File: src/rtl/pop_count_pipe.sv
// Pipelined population counter for wide TDC sample words: leaf popcounts,
// adder tree with spread registers, valid tracking and an N-sample accumulator.
module pop_count_pipe #(
    parameter int N         = 64,
    parameter int CHUNK     = 8,
    parameter int STAGES    = 3,
    parameter int NUM_ACC   = 4,
    localparam int CW       = $clog2(N) + 1,
    localparam int ACC_W    = $clog2(N * NUM_ACC + 1)
) (
    input  logic             clk,
    input  logic             rst,
    input  logic             en,
    input  logic             x_valid,
    input  logic [N-1:0]     x,
    input  logic             acc_clr,
    output logic             y_valid,
    output logic [CW-1:0]    y,
    output logic             acc_valid,
    output logic [ACC_W-1:0] acc_y
);

    localparam int LEAVES = N / CHUNK;
    localparam int D      = $clog2(LEAVES);
    localparam int R      = STAGES - 1;
    localparam int LEAF_W = $clog2(CHUNK) + 1;
    localparam int CNT_W  = (NUM_ACC > 1) ? $clog2(NUM_ACC) : 1;

    function automatic int nodes(input int lvl);
        return (LEAVES + (1 << lvl) - 1) >> lvl;
    endfunction

    // Level D always carries the y register; the other R registers start
    // at the leaves and are spaced evenly over levels 0..D-1.
    function automatic bit reg_at(input int lvl);
        if (lvl == D) return 1'b1;
        for (int k = 0; k < R; k++) begin
            if ((k * D) / R == lvl) return 1'b1;
        end
        return 1'b0;
    endfunction

    for (genvar l = 0; l <= D; l++) begin : g_lvl
        localparam int NN = nodes(l);
        localparam int W  = LEAF_W + l;

        logic [W-1:0] w_c [NN];
        logic [W-1:0] w_q [NN];
        logic         w_vin;
        logic         w_vq;

        if (l == 0) begin : g_leaf
            for (genvar j = 0; j < NN; j++) begin : g_n
                assign w_c[j] = W'($countones(x[j*CHUNK +: CHUNK]));
            end
            assign w_vin = x_valid;
        end else begin : g_add
            localparam int PN = nodes(l - 1);
            for (genvar j = 0; j < NN; j++) begin : g_n
                if (2 * j + 1 < PN) begin : g_pair
                    assign w_c[j] = W'(g_lvl[l-1].w_q[2*j])
                                  + W'(g_lvl[l-1].w_q[2*j+1]);
                end else begin : g_pass
                    assign w_c[j] = W'(g_lvl[l-1].w_q[2*j]);
                end
            end
            assign w_vin = g_lvl[l-1].w_vq;
        end

        if (reg_at(l)) begin : g_reg
            logic [W-1:0] r_q [NN];
            logic         r_v;

            always_ff @(posedge clk) begin
                if (rst) begin
                    r_q <= '{default: '0};
                    r_v <= 1'b0;
                end else if (en) begin
                    r_q <= w_c;
                    r_v <= w_vin;
                end
            end

            assign w_q  = r_q;
            assign w_vq = r_v;
        end else begin : g_comb
            assign w_q  = w_c;
            assign w_vq = w_vin;
        end
    end

    assign y       = CW'(g_lvl[D].w_q[0]);
    assign y_valid = g_lvl[D].w_vq;

    localparam logic [CNT_W-1:0] LAST = CNT_W'(NUM_ACC - 1);

    logic [ACC_W-1:0] r_sum;
    logic [CNT_W-1:0] r_cnt;
    logic [ACC_W-1:0] r_acc_y;
    logic             r_acc_valid;
    logic [ACC_W-1:0] w_y_ext;

    assign w_y_ext = ACC_W'(y);

    // acc_valid is a one-clock pulse, so it drops even on a stalled edge
    always_ff @(posedge clk) begin
        if (rst) begin
            r_sum       <= '0;
            r_cnt       <= '0;
            r_acc_y     <= '0;
            r_acc_valid <= 1'b0;
        end else begin
            r_acc_valid <= 1'b0;
            if (en) begin
                if (acc_clr) begin
                    r_sum <= '0;
                    r_cnt <= '0;
                end else if (y_valid) begin
                    if (r_cnt == LAST) begin
                        r_acc_y     <= r_sum + w_y_ext;
                        r_acc_valid <= 1'b1;
                        r_sum       <= '0;
                        r_cnt       <= '0;
                    end else begin
                        r_sum <= r_sum + w_y_ext;
                        r_cnt <= r_cnt + 1'b1;
                    end
                end
            end
        end
    end

    assign acc_y     = r_acc_y;
    assign acc_valid = r_acc_valid;

endmodule

File: config.mk
export PLATFORM = ihp-sg13g2
export DESIGN_NAME = pop_count_pipe
export DESIGN_NICKNAME = d
export VERILOG_FILES = /design/src/rtl/pop_count_pipe.sv
export SDC_FILE = /design/constraint.sdc
export NUM_CORES = 1
export LEC_CHECK = 0
export BUFFER_PORTS_ARGS = -buffer_cell sg13g2_buf_4
export CORE_UTILIZATION = 55
export CTS_BUF_LIST = sg13g2_buf_16
export DETAILED_ROUTE_END_ITERATION = 8
export GPL_ROUTABILITY_DRIVEN = 0
export GPL_TIMING_DRIVEN = 0
export PLACE_DENSITY = 0.77
export SLEW_MARGIN = 20
export SYNTH_ARGS = -nofsm -noshare
export SYNTH_HDL_FRONTEND = slang
export SYNTH_SLANG_ARGS = --single-unit
export TNS_END_PERCENT = 50
File: constraint.sdc
create_clock -name clk -period 1.4 [get_ports clk]
set_input_delay 0.21 -clock clk [delete_from_list [all_inputs] [get_ports clk]]
set_output_delay 0.21 -clock clk [all_outputs]
set_load 0.05 [all_outputs]
==> results of run 1 <==
per-layer routing:
layer	track usage	vias to the layer above
Metal5	0	-
Metal3	0.168	199
Metal2	0.257	3086
Metal1	-	3754
Metal4	0.00566	3
cell usage in the layout, fill, tap and decap left out:
cell | netlist | routed
a21o_1 | 36 | 36
a21oi_1 | 99 | 95
a21oi_2 | 4 | 8
a221oi_1 | 8 | 8
a22oi_1 | 11 | 11
and2_1 | 17 | 16
and2_2 | 1 | 2
and3_1 | 23 | 23
and3_2 | 1 | 1
and4_1 | 9 | 9
buf_1 | 51 | 120
buf_16 | 1 | 17
buf_2 | 7 | 13
buf_4 | 2 | 84
buf_8 | 0 | 2
dfrbpq_1 | 83 | 73
dfrbpq_2 | 0 | 10
inv_1 | 44 | 57
mux2_1 | 8 | 8
nand2_1 | 75 | 73
nand2_2 | 0 | 2
nand2b_1 | 13 | 13
nand3_1 | 26 | 26
nand3b_1 | 9 | 9
nand4_1 | 20 | 20
nor2_1 | 98 | 95
nor2_2 | 0 | 3
nor2b_1 | 20 | 20
nor3_1 | 36 | 32
nor3_2 | 0 | 4
nor4_1 | 3 | 3
o21ai_1 | 91 | 91
or2_1 | 18 | 18
or3_1 | 5 | 5
or4_1 | 5 | 5
tiehi | 1 | 83
xnor2_1 | 96 | 96
xor2_1 | 27 | 27
critical path: cells and delay by family (launching register included):
| family | cells | cell delay (ns) |
|---|---|---|
| and+or+nand+nor | 5 | 0.58 |
| buffers and inverters | 4 | 0.37 |
| AOI/OAI and AO/OA | 3 | 0.33 |
| DFF | 1 | 0.20 |
area by class of cell:
| type | count | area, sq um | share of cell area |
|---|---|---|---|
| timing repair buffer | 162 | 1800 | 0.113 |
| clock inverter | 13 | 70.8 | 0.00446 |
| clock buffer | 17 | 771 | 0.0486 |
| tie | 83 | 602 | 0.0379 |
| multi-input combinational | 759 | 7860 | 0.495 |
| buffer | 57 | 455 | 0.0287 |
| sequential | 83 | 4080 | 0.257 |
| inverter | 44 | 240 | 0.0151 |
registers in the layout, indices dropped and copies added (netlist names):
register and cells:
g_lvl.g_reg.r_q 52, acc_valid 1, y 7, g_lvl.g_reg.r_v 2
y_valid 1, r_cnt 2, r_sum 9, acc_y 9
stage by stage:
step	total power, uW	setup WS [ns]	area, sq um	hold slack (ns)
2_1_floorplan	4590	-0.00521	13200	0.279
3_3_place_gp	4970	-0.154	14300	0.282
3_5_place_dp	5030	-0.348	14600	0.284
4_1_cts	7660	-0.118	15700	0.174
5_1_grt	8000	-0.318	15900	0.160
6_report	7710	-0.209	15900	0.188
worst paths after layout:
| path | end | from | cells past startpoint |
|---|---|---|---|
| setup / recovery | r_sum[7] | y[1] | 12 |
| hold / removal | g_lvl[0].g_reg.r_v | x_valid | 3 |
| setup reg to reg | r_sum[7] | y[1] | 12 |
| hold reg to reg | acc_y[7] | acc_y[7] | 2 |
power by group:
group,internal [uW],switching [uW]
sequential,3410,107
combinational,735,859
clock,1780,812
total,5930,1780
timing repair:
action                     in CTS  in global routing
setup buffers                  37                 16
pin swaps                      29                 24
gates resized for setup        22                 17
gates cloned                    0                  0
setup endpoints to repair      15                 23
cells by family after synthesis:
family                 Yosys count  share of synthesized area
XOR/XNOR                       123                      0.142
multiplexers                     8                     0.0115
other                            1                   0.000576
buffers and inverters          105                     0.0593
flip-flops                      83                      0.323
AND/OR/NAND/NOR                379                      0.268
AO/OA/AOI/OAI                  249                      0.196
==> key figures, run 1 <==
STA
  • Slew @ Worst Pin: around 0.28 ns
  • PnR worst setup slack: -0.209 ns
  • Final setup viols: 13
  • Clock skew: ~0.0093 ns
  • Pins over their fanout limit: 1
  • RSZ-0062 raised after global routing: yes
  • Final Max Slew Viols: 0
  • Min cycle time layout: around 1.6 ns
  • Final clock period utilization by the worst path: 1.15
  • TNS Setup: -1.66 ns
  • Final hold vios: 0
  • FMAX: between 600 and 700 MHz
  • Relative slew slack: 0.890

Floorplan
  • Die area: between 30000 and 40000 sq um
  • IO Pins: 87
  • Core Region: roughly 22000 sq um
  • Die Y: approximately 190 microns
  • Die width: about 190 microns
  • Well Taps: 0
  • Row cnt: 39
  • Initial Util: 0.567

Setup path
  • Crit end category: flop
  • CP Class: flop to flop
  • Max incr delay on CP: approximately 0.2 ns
  • Reg2reg setup slack: -0.21 ns
  • Worst-path cell chain: buf_1 -> and2_1 -> a221oi_1 -> o21ai_1 -> nand4_1 -> buf_4 -> nand3_1 -> buf_1 -> buf_2 -> a21oi_2 -> or4_1 -> nand3_1
  • CP required: roughly 1.5 ns
  • CP Max Fanout: 4
  • CP startpoint kind: flop
  • WP data arrival: 1.71 ns
  • Crit-path slowest cell: dfrbpq_2

Global routing
  • Largest net degree at the start of global routing: 17
  • First-pass GRT wire length: between 40000 and 50000 microns
  • Grt total ovfl: 0
  • Total GRT Usage: 0.105
  • Vias in the first global route: around 6900
  • Initial antenna violation count: 0

Logic synthesis
  • Syn Inst Count: about 950
  • Synth area leader: dfrbpq_1
  • Post-Syn Area: between 10000 and 15000 sq um
  • Cell variety after synth: 33
  • Avg Synthesized Cell Area: between 10 and 15 sq um
  • Prevailing post-synth register cell: dfrbpq_1
  • Synth top cells by count: a21oi_1 (99), nor2_1 (98), xnor2_1 (96), o21ai_1 (91), dfrbpq_1 (83)
  • Count leader, synth: a21oi_1
  • Synth Register Bits: 83
  • Sequential fraction of the synthesis area: 0.323
  • Yosys top cell area share: 0.323
  • Area contributors post-synth: dfrbpq_1 (32%), xnor2_1 (11%), a21oi_1 (7.1%)
  • Ys Warns: 1

Placed design
  • DPL Wire Length: 20900 microns
  • I/O Buffers: 78
  • Cells after DPL: 1144

Clocking
  • CTS tree: built
  • CTS Root Cell: buf_16
  • Clock Sinks: just over 80
  • CTS Buf Count: 17
  • Worst-path clk slew: 0.03 ns
  • Largest buffer count on any clock path: 2
  • Hold_buf cts: 0
  • H-Tree Depth: 4
  • Worst skew pair latency: roughly 0.22 ns

Routing
  • Detailed-route via count: approximately 7000
  • Routed Metal2 length: approximately 14000 microns
  • DRC Markers: 0
  • Drt initial violations: approximately 520
  • Via/cell ratio: between 5 and 6
  • Final wirelength: 27300 microns
  • Max Used Layer: Metal5
  • DR WL Metal3: approximately 12000 microns
  • Remaining antenna violation count: 0
  • Wire per inst: 22.4 microns
  • 1st-pass router iterations: 4
  • Metal4 routed WL: between 1000 and 1500 microns

Worst hold path
  • Hold crit path type: input port to flop

Outcome
  • Outcome: finished, violations left
  • Failing checks: max-fanout violations, negative setup slack

Power
  • Leak pwr: between 0.4 and 0.5 uW
  • Maximum vdd drop: slightly above 9000 uV
  • Power per cell area: between 400 and 500 nW/um^2

Layout
  • Antenna fix cells: 0
  • Layout cell share with drive strength beyond 1: 0.120
  • Filler Cell Count: 1080
  • Final non-filler cell total: 1218
  • Area Overhead vs Synth: 26.0%
  • Final core occ: 0.715
  • Final net count: 1276

Job
  • Max-cap viol count: 0
Power figures use the tool's default switching activity.
==> run 2, diff against run 1 <==
--- a/config.mk
+++ b/config.mk
@@ -12,6 +12,7 @@
 export GPL_ROUTABILITY_DRIVEN = 0
 export GPL_TIMING_DRIVEN = 0
 export PLACE_DENSITY = 0.77
+export RECOVER_POWER = 25
 export SLEW_MARGIN = 20
 export SYNTH_ARGS = -nofsm -noshare
 export SYNTH_HDL_FRONTEND = slang
==> run 2 against run 1 <==
  * The flow still finishes with violations (max-fanout violations, negative setup slack)
  * Clock skew is 0.00067 ns higher
  * Combinational power barely moved
  * Via count rose by 0.21%
  * Cell count stayed put
  * Clock-buffer cell count stayed put
  * Global-route usage stayed put
  * Die area stayed put
  * Cell area fell by 0.82%
  * Utilization down 0.59 points
  * Worst setup slack improved by 0.0050 ns
  * Critical path type unchanged
  * Largest cell class unchanged
==> key figures, run 2 (synthesized netlist as in run 1, its figures left out) <==
Setup path
  • CP Max Fanout: 4
  • CP Class: flop to flop
  • Reg2reg setup slack: -0.20 ns
  • CP startpoint kind: flop
  • Crit-path leading delay family: simple AND/OR/NAND/NOR gates
  • Worst-path cell chain: buf_1 -> and2_1 -> a221oi_1 -> o21ai_1 -> nand4_1 -> buf_4 -> nand3_1 -> buf_1 -> buf_2 -> a21oi_2 -> or4_1 -> nand3_1
  • Crit end category: flop
  • WP data arrival: between 1.5 and 2 ns
  • Max incr delay on CP: ~0.2 ns
  • CP required: roughly 1.5 ns
  • Crit path buf inv count: 4
  • Crit-path slowest cell: or4_1

Layout
  • Area used by multi-input combinational logic: 7860 sq um
  • Final non-filler cell total: between 1000 and 1500
  • Largest register by flop count: g_lvl.g_reg.r_q
  • Most frequent cells in the layout: buf_1 (138), xnor2_1 (96), nor2_1 (95), a21oi_1 (95), o21ai_1 (91)
  • Commonest non-fill, non-tap cell in the layout: buf_1
  • Max FFs per register: 52
  • Layout cell share with drive strength beyond 1: 0.105
  • Antenna fix cells: 0
  • Filler Cell Count: approximately 1100
  • Register area: approximately 4100 sq um
  • Final core occ: 0.709
  • Area Overhead vs Synth: 24.9%
  • Final net count: 1276

Outcome
  • Failing checks: max-fanout violations, negative setup slack
  • Outcome: finished, violations left

STA
  • Relative slew slack: 0.890
  • Min cycle time layout: about 1.6 ns
  • RSZ-0062 raised after global routing: yes
  • Final Max Slew Viols: 0
  • Final hold vios: 0
  • Final setup viols: 13
  • Slew @ Worst Pin: 0.276 ns
  • Pins over their fanout limit: 1
  • FMAX: ~620 MHz
  • Clock skew: roughly 0.01 ns
  • PnR worst setup slack: -0.204 ns
  • Final clock period utilization by the worst path: 1.15

Floorplan
  • Die area: ~35000 sq um
  • Die width: around 190 microns
  • Well Taps: 0
  • IO Pins: 87
  • Core Region: about 22000 sq um
  • Row cnt: 39
  • Initial Util: 0.567
  • Die Y: approximately 190 microns

Global routing
  • Total GRT Usage: 0.105
  • First-pass GRT wire length: about 43000 microns
  • Grt total ovfl: 0
  • Initial antenna violation count: 0
  • Largest net degree at the start of global routing: 17
  • Vias in the first global route: 6931

Worst hold path
  • Hold crit path type: input port to flop

Power
  • Leak pwr: a little under 0.5 uW
  • Maximum vdd drop: 9240 uV
  • Power per cell area: 488 nW/um^2
  • Total power draw: slightly below 8000 uW

Clocking
  • CTS Buf Count: 17
  • Worst skew pair latency: 0.22 ns
  • CTS tree: built
  • CTS Root Cell: buf_16
  • Worst-path clk slew: approximately 0.03 ns
  • Clock Sinks: between 80 and 90
  • H-Tree Depth: 4
  • Largest buffer count on any clock path: 2

Routing
  • 1st-pass router iterations: 4
  • Detailed-route via count: slightly above 7000
  • Wire per inst: around 22 microns
  • DRC Markers: 0
  • Via/cell ratio: around 5.8
  • Remaining antenna violation count: 0
  • Final wirelength: 27200 microns
  • Drt initial violations: ~510

Job
  • Max-cap viol count: 0

Placed design
  • DPL Wire Length: 20900 microns
  • Setup slack after placement: -0.348 ns
  • I/O Buffers: roughly 80
  • Cells after DPL: 1144
==> run 2: cell count changes in the layout (fill, tap and decap cells not counted) <==
cell and change:
buf_4 -18, buf_1 +18
==> run 2: final cells by class <==
type                            instances  area share
Multi-Input combinational cell        759       0.499
Clock inverter                         13     0.00449
Tie cell                               83      0.0382
Sequential cell                        83       0.259
Buffer                                 57      0.0289
Inverter                               44      0.0152
Timing Repair Buffer                  162       0.106
Clock buffer                           17      0.0490
==> run 2: final timing paths <==
check / to / startpoint / cells after the start
max reg2reg: r_sum[7] / y[1] / 12
min reg2reg: acc_y[5] / acc_y[5] / 2
min: g_lvl[0].g_reg.r_v / x_valid / 3
max: r_sum[7] / y[1] / 12
==> run 2: per-stage QoR <==
step | TNS [ns] | cell area, sq um | hold slack, ns
finish | -1.65 | 15800 | 0.187
global route | -3.15 | 15800 | 0.160
CTS | -0.914 | 15700 | 0.174
detailed placement | -4.37 | 14600 | 0.284
global placement | -1.43 | 14300 | 0.282
floorplan | -0.00521 | 13200 | 0.279
==> run 2: repair_timing <==
action / in CTS / in global routing
setup endpoints to repair: 15 / 23
resized for setup: 22 / 17
setup buffers: 37 / 16
pin swaps: 29 / 24
endpoints found under the hold margin: 0 / 0
hold buffers: 0 / 0
==> run 2: worst min-delay path, delay by kind of cell <==
kind / cells / cell delay [ns]
buffers and inverters: 1 / 0.06
AO/OA/AOI/OAI: 1 / 0.06
AND/OR/NAND/NOR: 1 / 0.04
==> run 2: where the power goes <==
part           switching, uW  internal [uW]
Combinational            857            720
Sequential               105           3410
Clock                    807           1780
==> run 2: routing by layer <==
layer | track usage | up-vias | wire length, microns
Metal5 | 0 | - | 0
Metal4 | 0.00566 | 0 | 1340
Metal3 | 0.168 | 214 | 12000
Metal2 | 0.257 | 3084 | 13900
Metal1 | - | 3759 | -
==> run 3, diff against run 2 <==
--- a/config.mk
+++ b/config.mk
@@ -6,12 +6,13 @@
 export NUM_CORES = 1
 export LEC_CHECK = 0
 export BUFFER_PORTS_ARGS = -buffer_cell sg13g2_buf_4
+export CAP_MARGIN = 20
 export CORE_UTILIZATION = 55
 export CTS_BUF_LIST = sg13g2_buf_16
 export DETAILED_ROUTE_END_ITERATION = 8
 export GPL_ROUTABILITY_DRIVEN = 0
 export GPL_TIMING_DRIVEN = 0
-export PLACE_DENSITY = 0.77
+export PLACE_DENSITY = 0.85
 export RECOVER_POWER = 25
 export SLEW_MARGIN = 20
 export SYNTH_ARGS = -nofsm -noshare
==> run 3 against run 2 <==
  * Maximum frequency increased by 1.3%
  * Non-clock buffer count fell by 15
  * Utilization shrank 0.43 points
  * Sequential power about the same
  * The flow still finishes with violations (max-fanout violations, negative setup slack)
  * Clock-buffer cell count is the same
  * Cell area decreased by 0.61%
  * Flip-flop and latch count unchanged
  * Wire length is 3.8% higher
  * First-iteration DRC count increased by 23%
  * Sequential share of layout area grew 0.12 points
==> key figures, run 3 (synthesized netlist as in run 1, its figures left out) <==
Outcome
  • Outcome: finished, violations left
  • Failing checks: max-fanout violations, negative setup slack

Global routing
  • Vias in the first global route: just over 7000
  • Largest net degree at the start of global routing: 17
  • Grt total ovfl: 0
  • Total GRT Usage: 0.111
  • First-pass GRT wire length: between 40000 and 50000 microns
  • Initial antenna violation count: 0

Setup path
  • CP Max Fanout: 4
  • Crit-path slowest cell: a221oi_1
  • CP startpoint: r_sum[1]
  • Worst-path cell chain: or2_1 -> a221oi_1 -> o21ai_1 -> nand4_1 -> buf_4 -> nand3_1 -> a22oi_1 -> buf_2 -> xor2_1 -> a21oi_2
  • CP startpoint kind: flop
  • WP data arrival: about 1.7 ns
  • Max incr delay on CP: around 0.23 ns
  • Reg-to-reg startpoint: r_sum[1]
  • CP required: between 1 and 1.5 ns
  • CP Class: flop to flop
  • Reg2reg setup slack: -0.18 ns
  • Crit end category: flop

Routing
  • Detailed-route via count: slightly above 7000
  • Via/cell ratio: roughly 6
  • DRC Markers: 0
  • Drt initial violations: 624
  • Final wirelength: about 28000 microns
  • Remaining antenna violation count: 0
  • 1st-pass router iterations: 5
  • Wire per inst: 23.5 microns

Layout
  • Filler Cell Count: ~1100
  • Max FFs per register: 52
  • Most frequent cells in the layout: buf_1 (119), xnor2_1 (96), nor2_1 (96)
  • Area used by multi-input combinational logic: 7870 sq um
  • Register area: between 4000 and 5000 sq um
  • Final net count: around 1300
  • Antenna fix cells: 0
  • Commonest non-fill, non-tap cell in the layout: buf_1
  • Final non-filler cell total: 1203
  • Largest register by flop count: g_lvl.g_reg.r_q
  • Layout cell share with drive strength beyond 1: 0.108
  • Area Overhead vs Synth: 24.2%

Power
  • Internal power: 5890 uW
  • Reg power frac: 0.458
  • Leak pwr: 0.510 uW
  • Gate power share: 0.205
  • Clock share of power: 0.337
  • Net Switching: between 1500 and 2000 uW
  • Switching Share: 0.232
  • Maximum vdd drop: between 15000 and 20000 uV
  • Power per cell area: just under 500 nW/um^2

Job
  • Max-cap viol count: 0

Floorplan
  • Row cnt: 39
  • Die area: around 35000 sq um
  • Core Region: approximately 22000 sq um
  • IO Pins: 87
  • Die Y: 186 microns
  • Well Taps: 0
  • Initial Util: 0.567
  • Die width: about 190 microns

STA
  • TNS Setup: -1.33 ns
  • FMAX: 632 MHz
  • RSZ-0062 raised after global routing: yes
  • Min cycle time layout: about 1.6 ns
  • Slew @ Worst Pin: around 0.28 ns
  • Final setup viols: 14
  • Relative slew slack: 0.887
  • Final hold vios: 0
  • Clock skew: 0.00647 ns
  • Final Max Slew Viols: 0
  • Final clock period utilization by the worst path: 1.13
  • Pins over their fanout limit: 1
  • PnR worst setup slack: -0.183 ns

Clocking
  • Worst-path clk slew: roughly 0.020 ns
  • CTS Buf Count: 17
  • Hold_buf cts: 0
  • CTS Root Cell: buf_16
  • CTS tree: built
  • Clock Sinks: 83
  • H-Tree Depth: 4
  • Worst skew pair latency: ~0.22 ns
  • Largest buffer count on any clock path: 2

Placed design
  • Cells after DPL: approximately 1100
  • I/O Buffers: 78
  • DPL Wire Length: roughly 21000 microns

Worst hold path
  • Hold path start: x_valid
  • Hold crit path type: input port to flop
==> run 3: metrics by stage <==
stage,instance area [sq um],utilization,hold slack [ns],setup slack (ns),total power (uW)
finish,15700,0.705,0.184,-0.183,7670
global route,15700,0.705,0.185,-0.258,7940
CTS,15700,0.707,0.177,-0.124,7630
detailed placement,14600,0.657,0.290,-0.343,5020
global placement,14300,0.645,0.281,-0.141,4950
floorplan,13200,-,0.279,-0.00521,4590
==> run 3: what timing repair did <==
item / in CTS / in global routing
setup endpoints to repair: 15 / 26
endpoints found under the hold margin: 0 / 0
resized for setup: 22 / 15
setup buffers: 32 / 12
pin swaps: 26 / 25
==> run 3: worst paths after layout <==
| check | cells after the start | to |
|---|---|---|
| worst max-delay path | 10 | acc_y[8] |
| worst min-delay path | 3 | g_lvl[0].g_reg.r_v |
| worst max register to register | 10 | acc_y[8] |
| worst min register to register | 2 | acc_y[5] |
==> run 3: power groups by stage <==
stage                     clock, uW  sequential (uW)  combinational, uW
after floorplan                   0             3550               1040
after global placement            0             3530               1410
after detailed placement          0             3540               1490
after CTS                      2590             3510               1530
after global routing           2670             3530               1740
final                          2580             3520               1570
==> run 3: routing by layer <==
metal | share of wire | global-route usage | wire [microns]
Metal5 | 0.0019 | 0 | 53
Metal4 | 0.060 | 0.00463 | 1690
Metal3 | 0.42 | 0.168 | 11800
Metal2 | 0.52 | 0.283 | 14600
==> run 3: worst max-delay path: cells and delay by family, from the launching register on <==
kind                   cells  cell delay (ns)
flip-flops                 1             0.19
XOR/XNOR                   1             0.12
AO/OA/AOI/OAI              4             0.60
AND/OR/NAND/NOR            3             0.32
buffers and inverters      2             0.23
==> run 3: cell type report <==
| class | instances | share of cell area |
|---|---|---|
| inverters | 44 | 0.0153 |
| multi-input cells | 759 | 0.502 |
| tie cells | 83 | 0.0385 |
| repair buffers | 144 | 0.0987 |
| clock inverters | 13 | 0.00452 |
| plain buffers | 60 | 0.0307 |
| flip-flops and latches | 83 | 0.261 |
| clock buffers | 17 | 0.0493 |
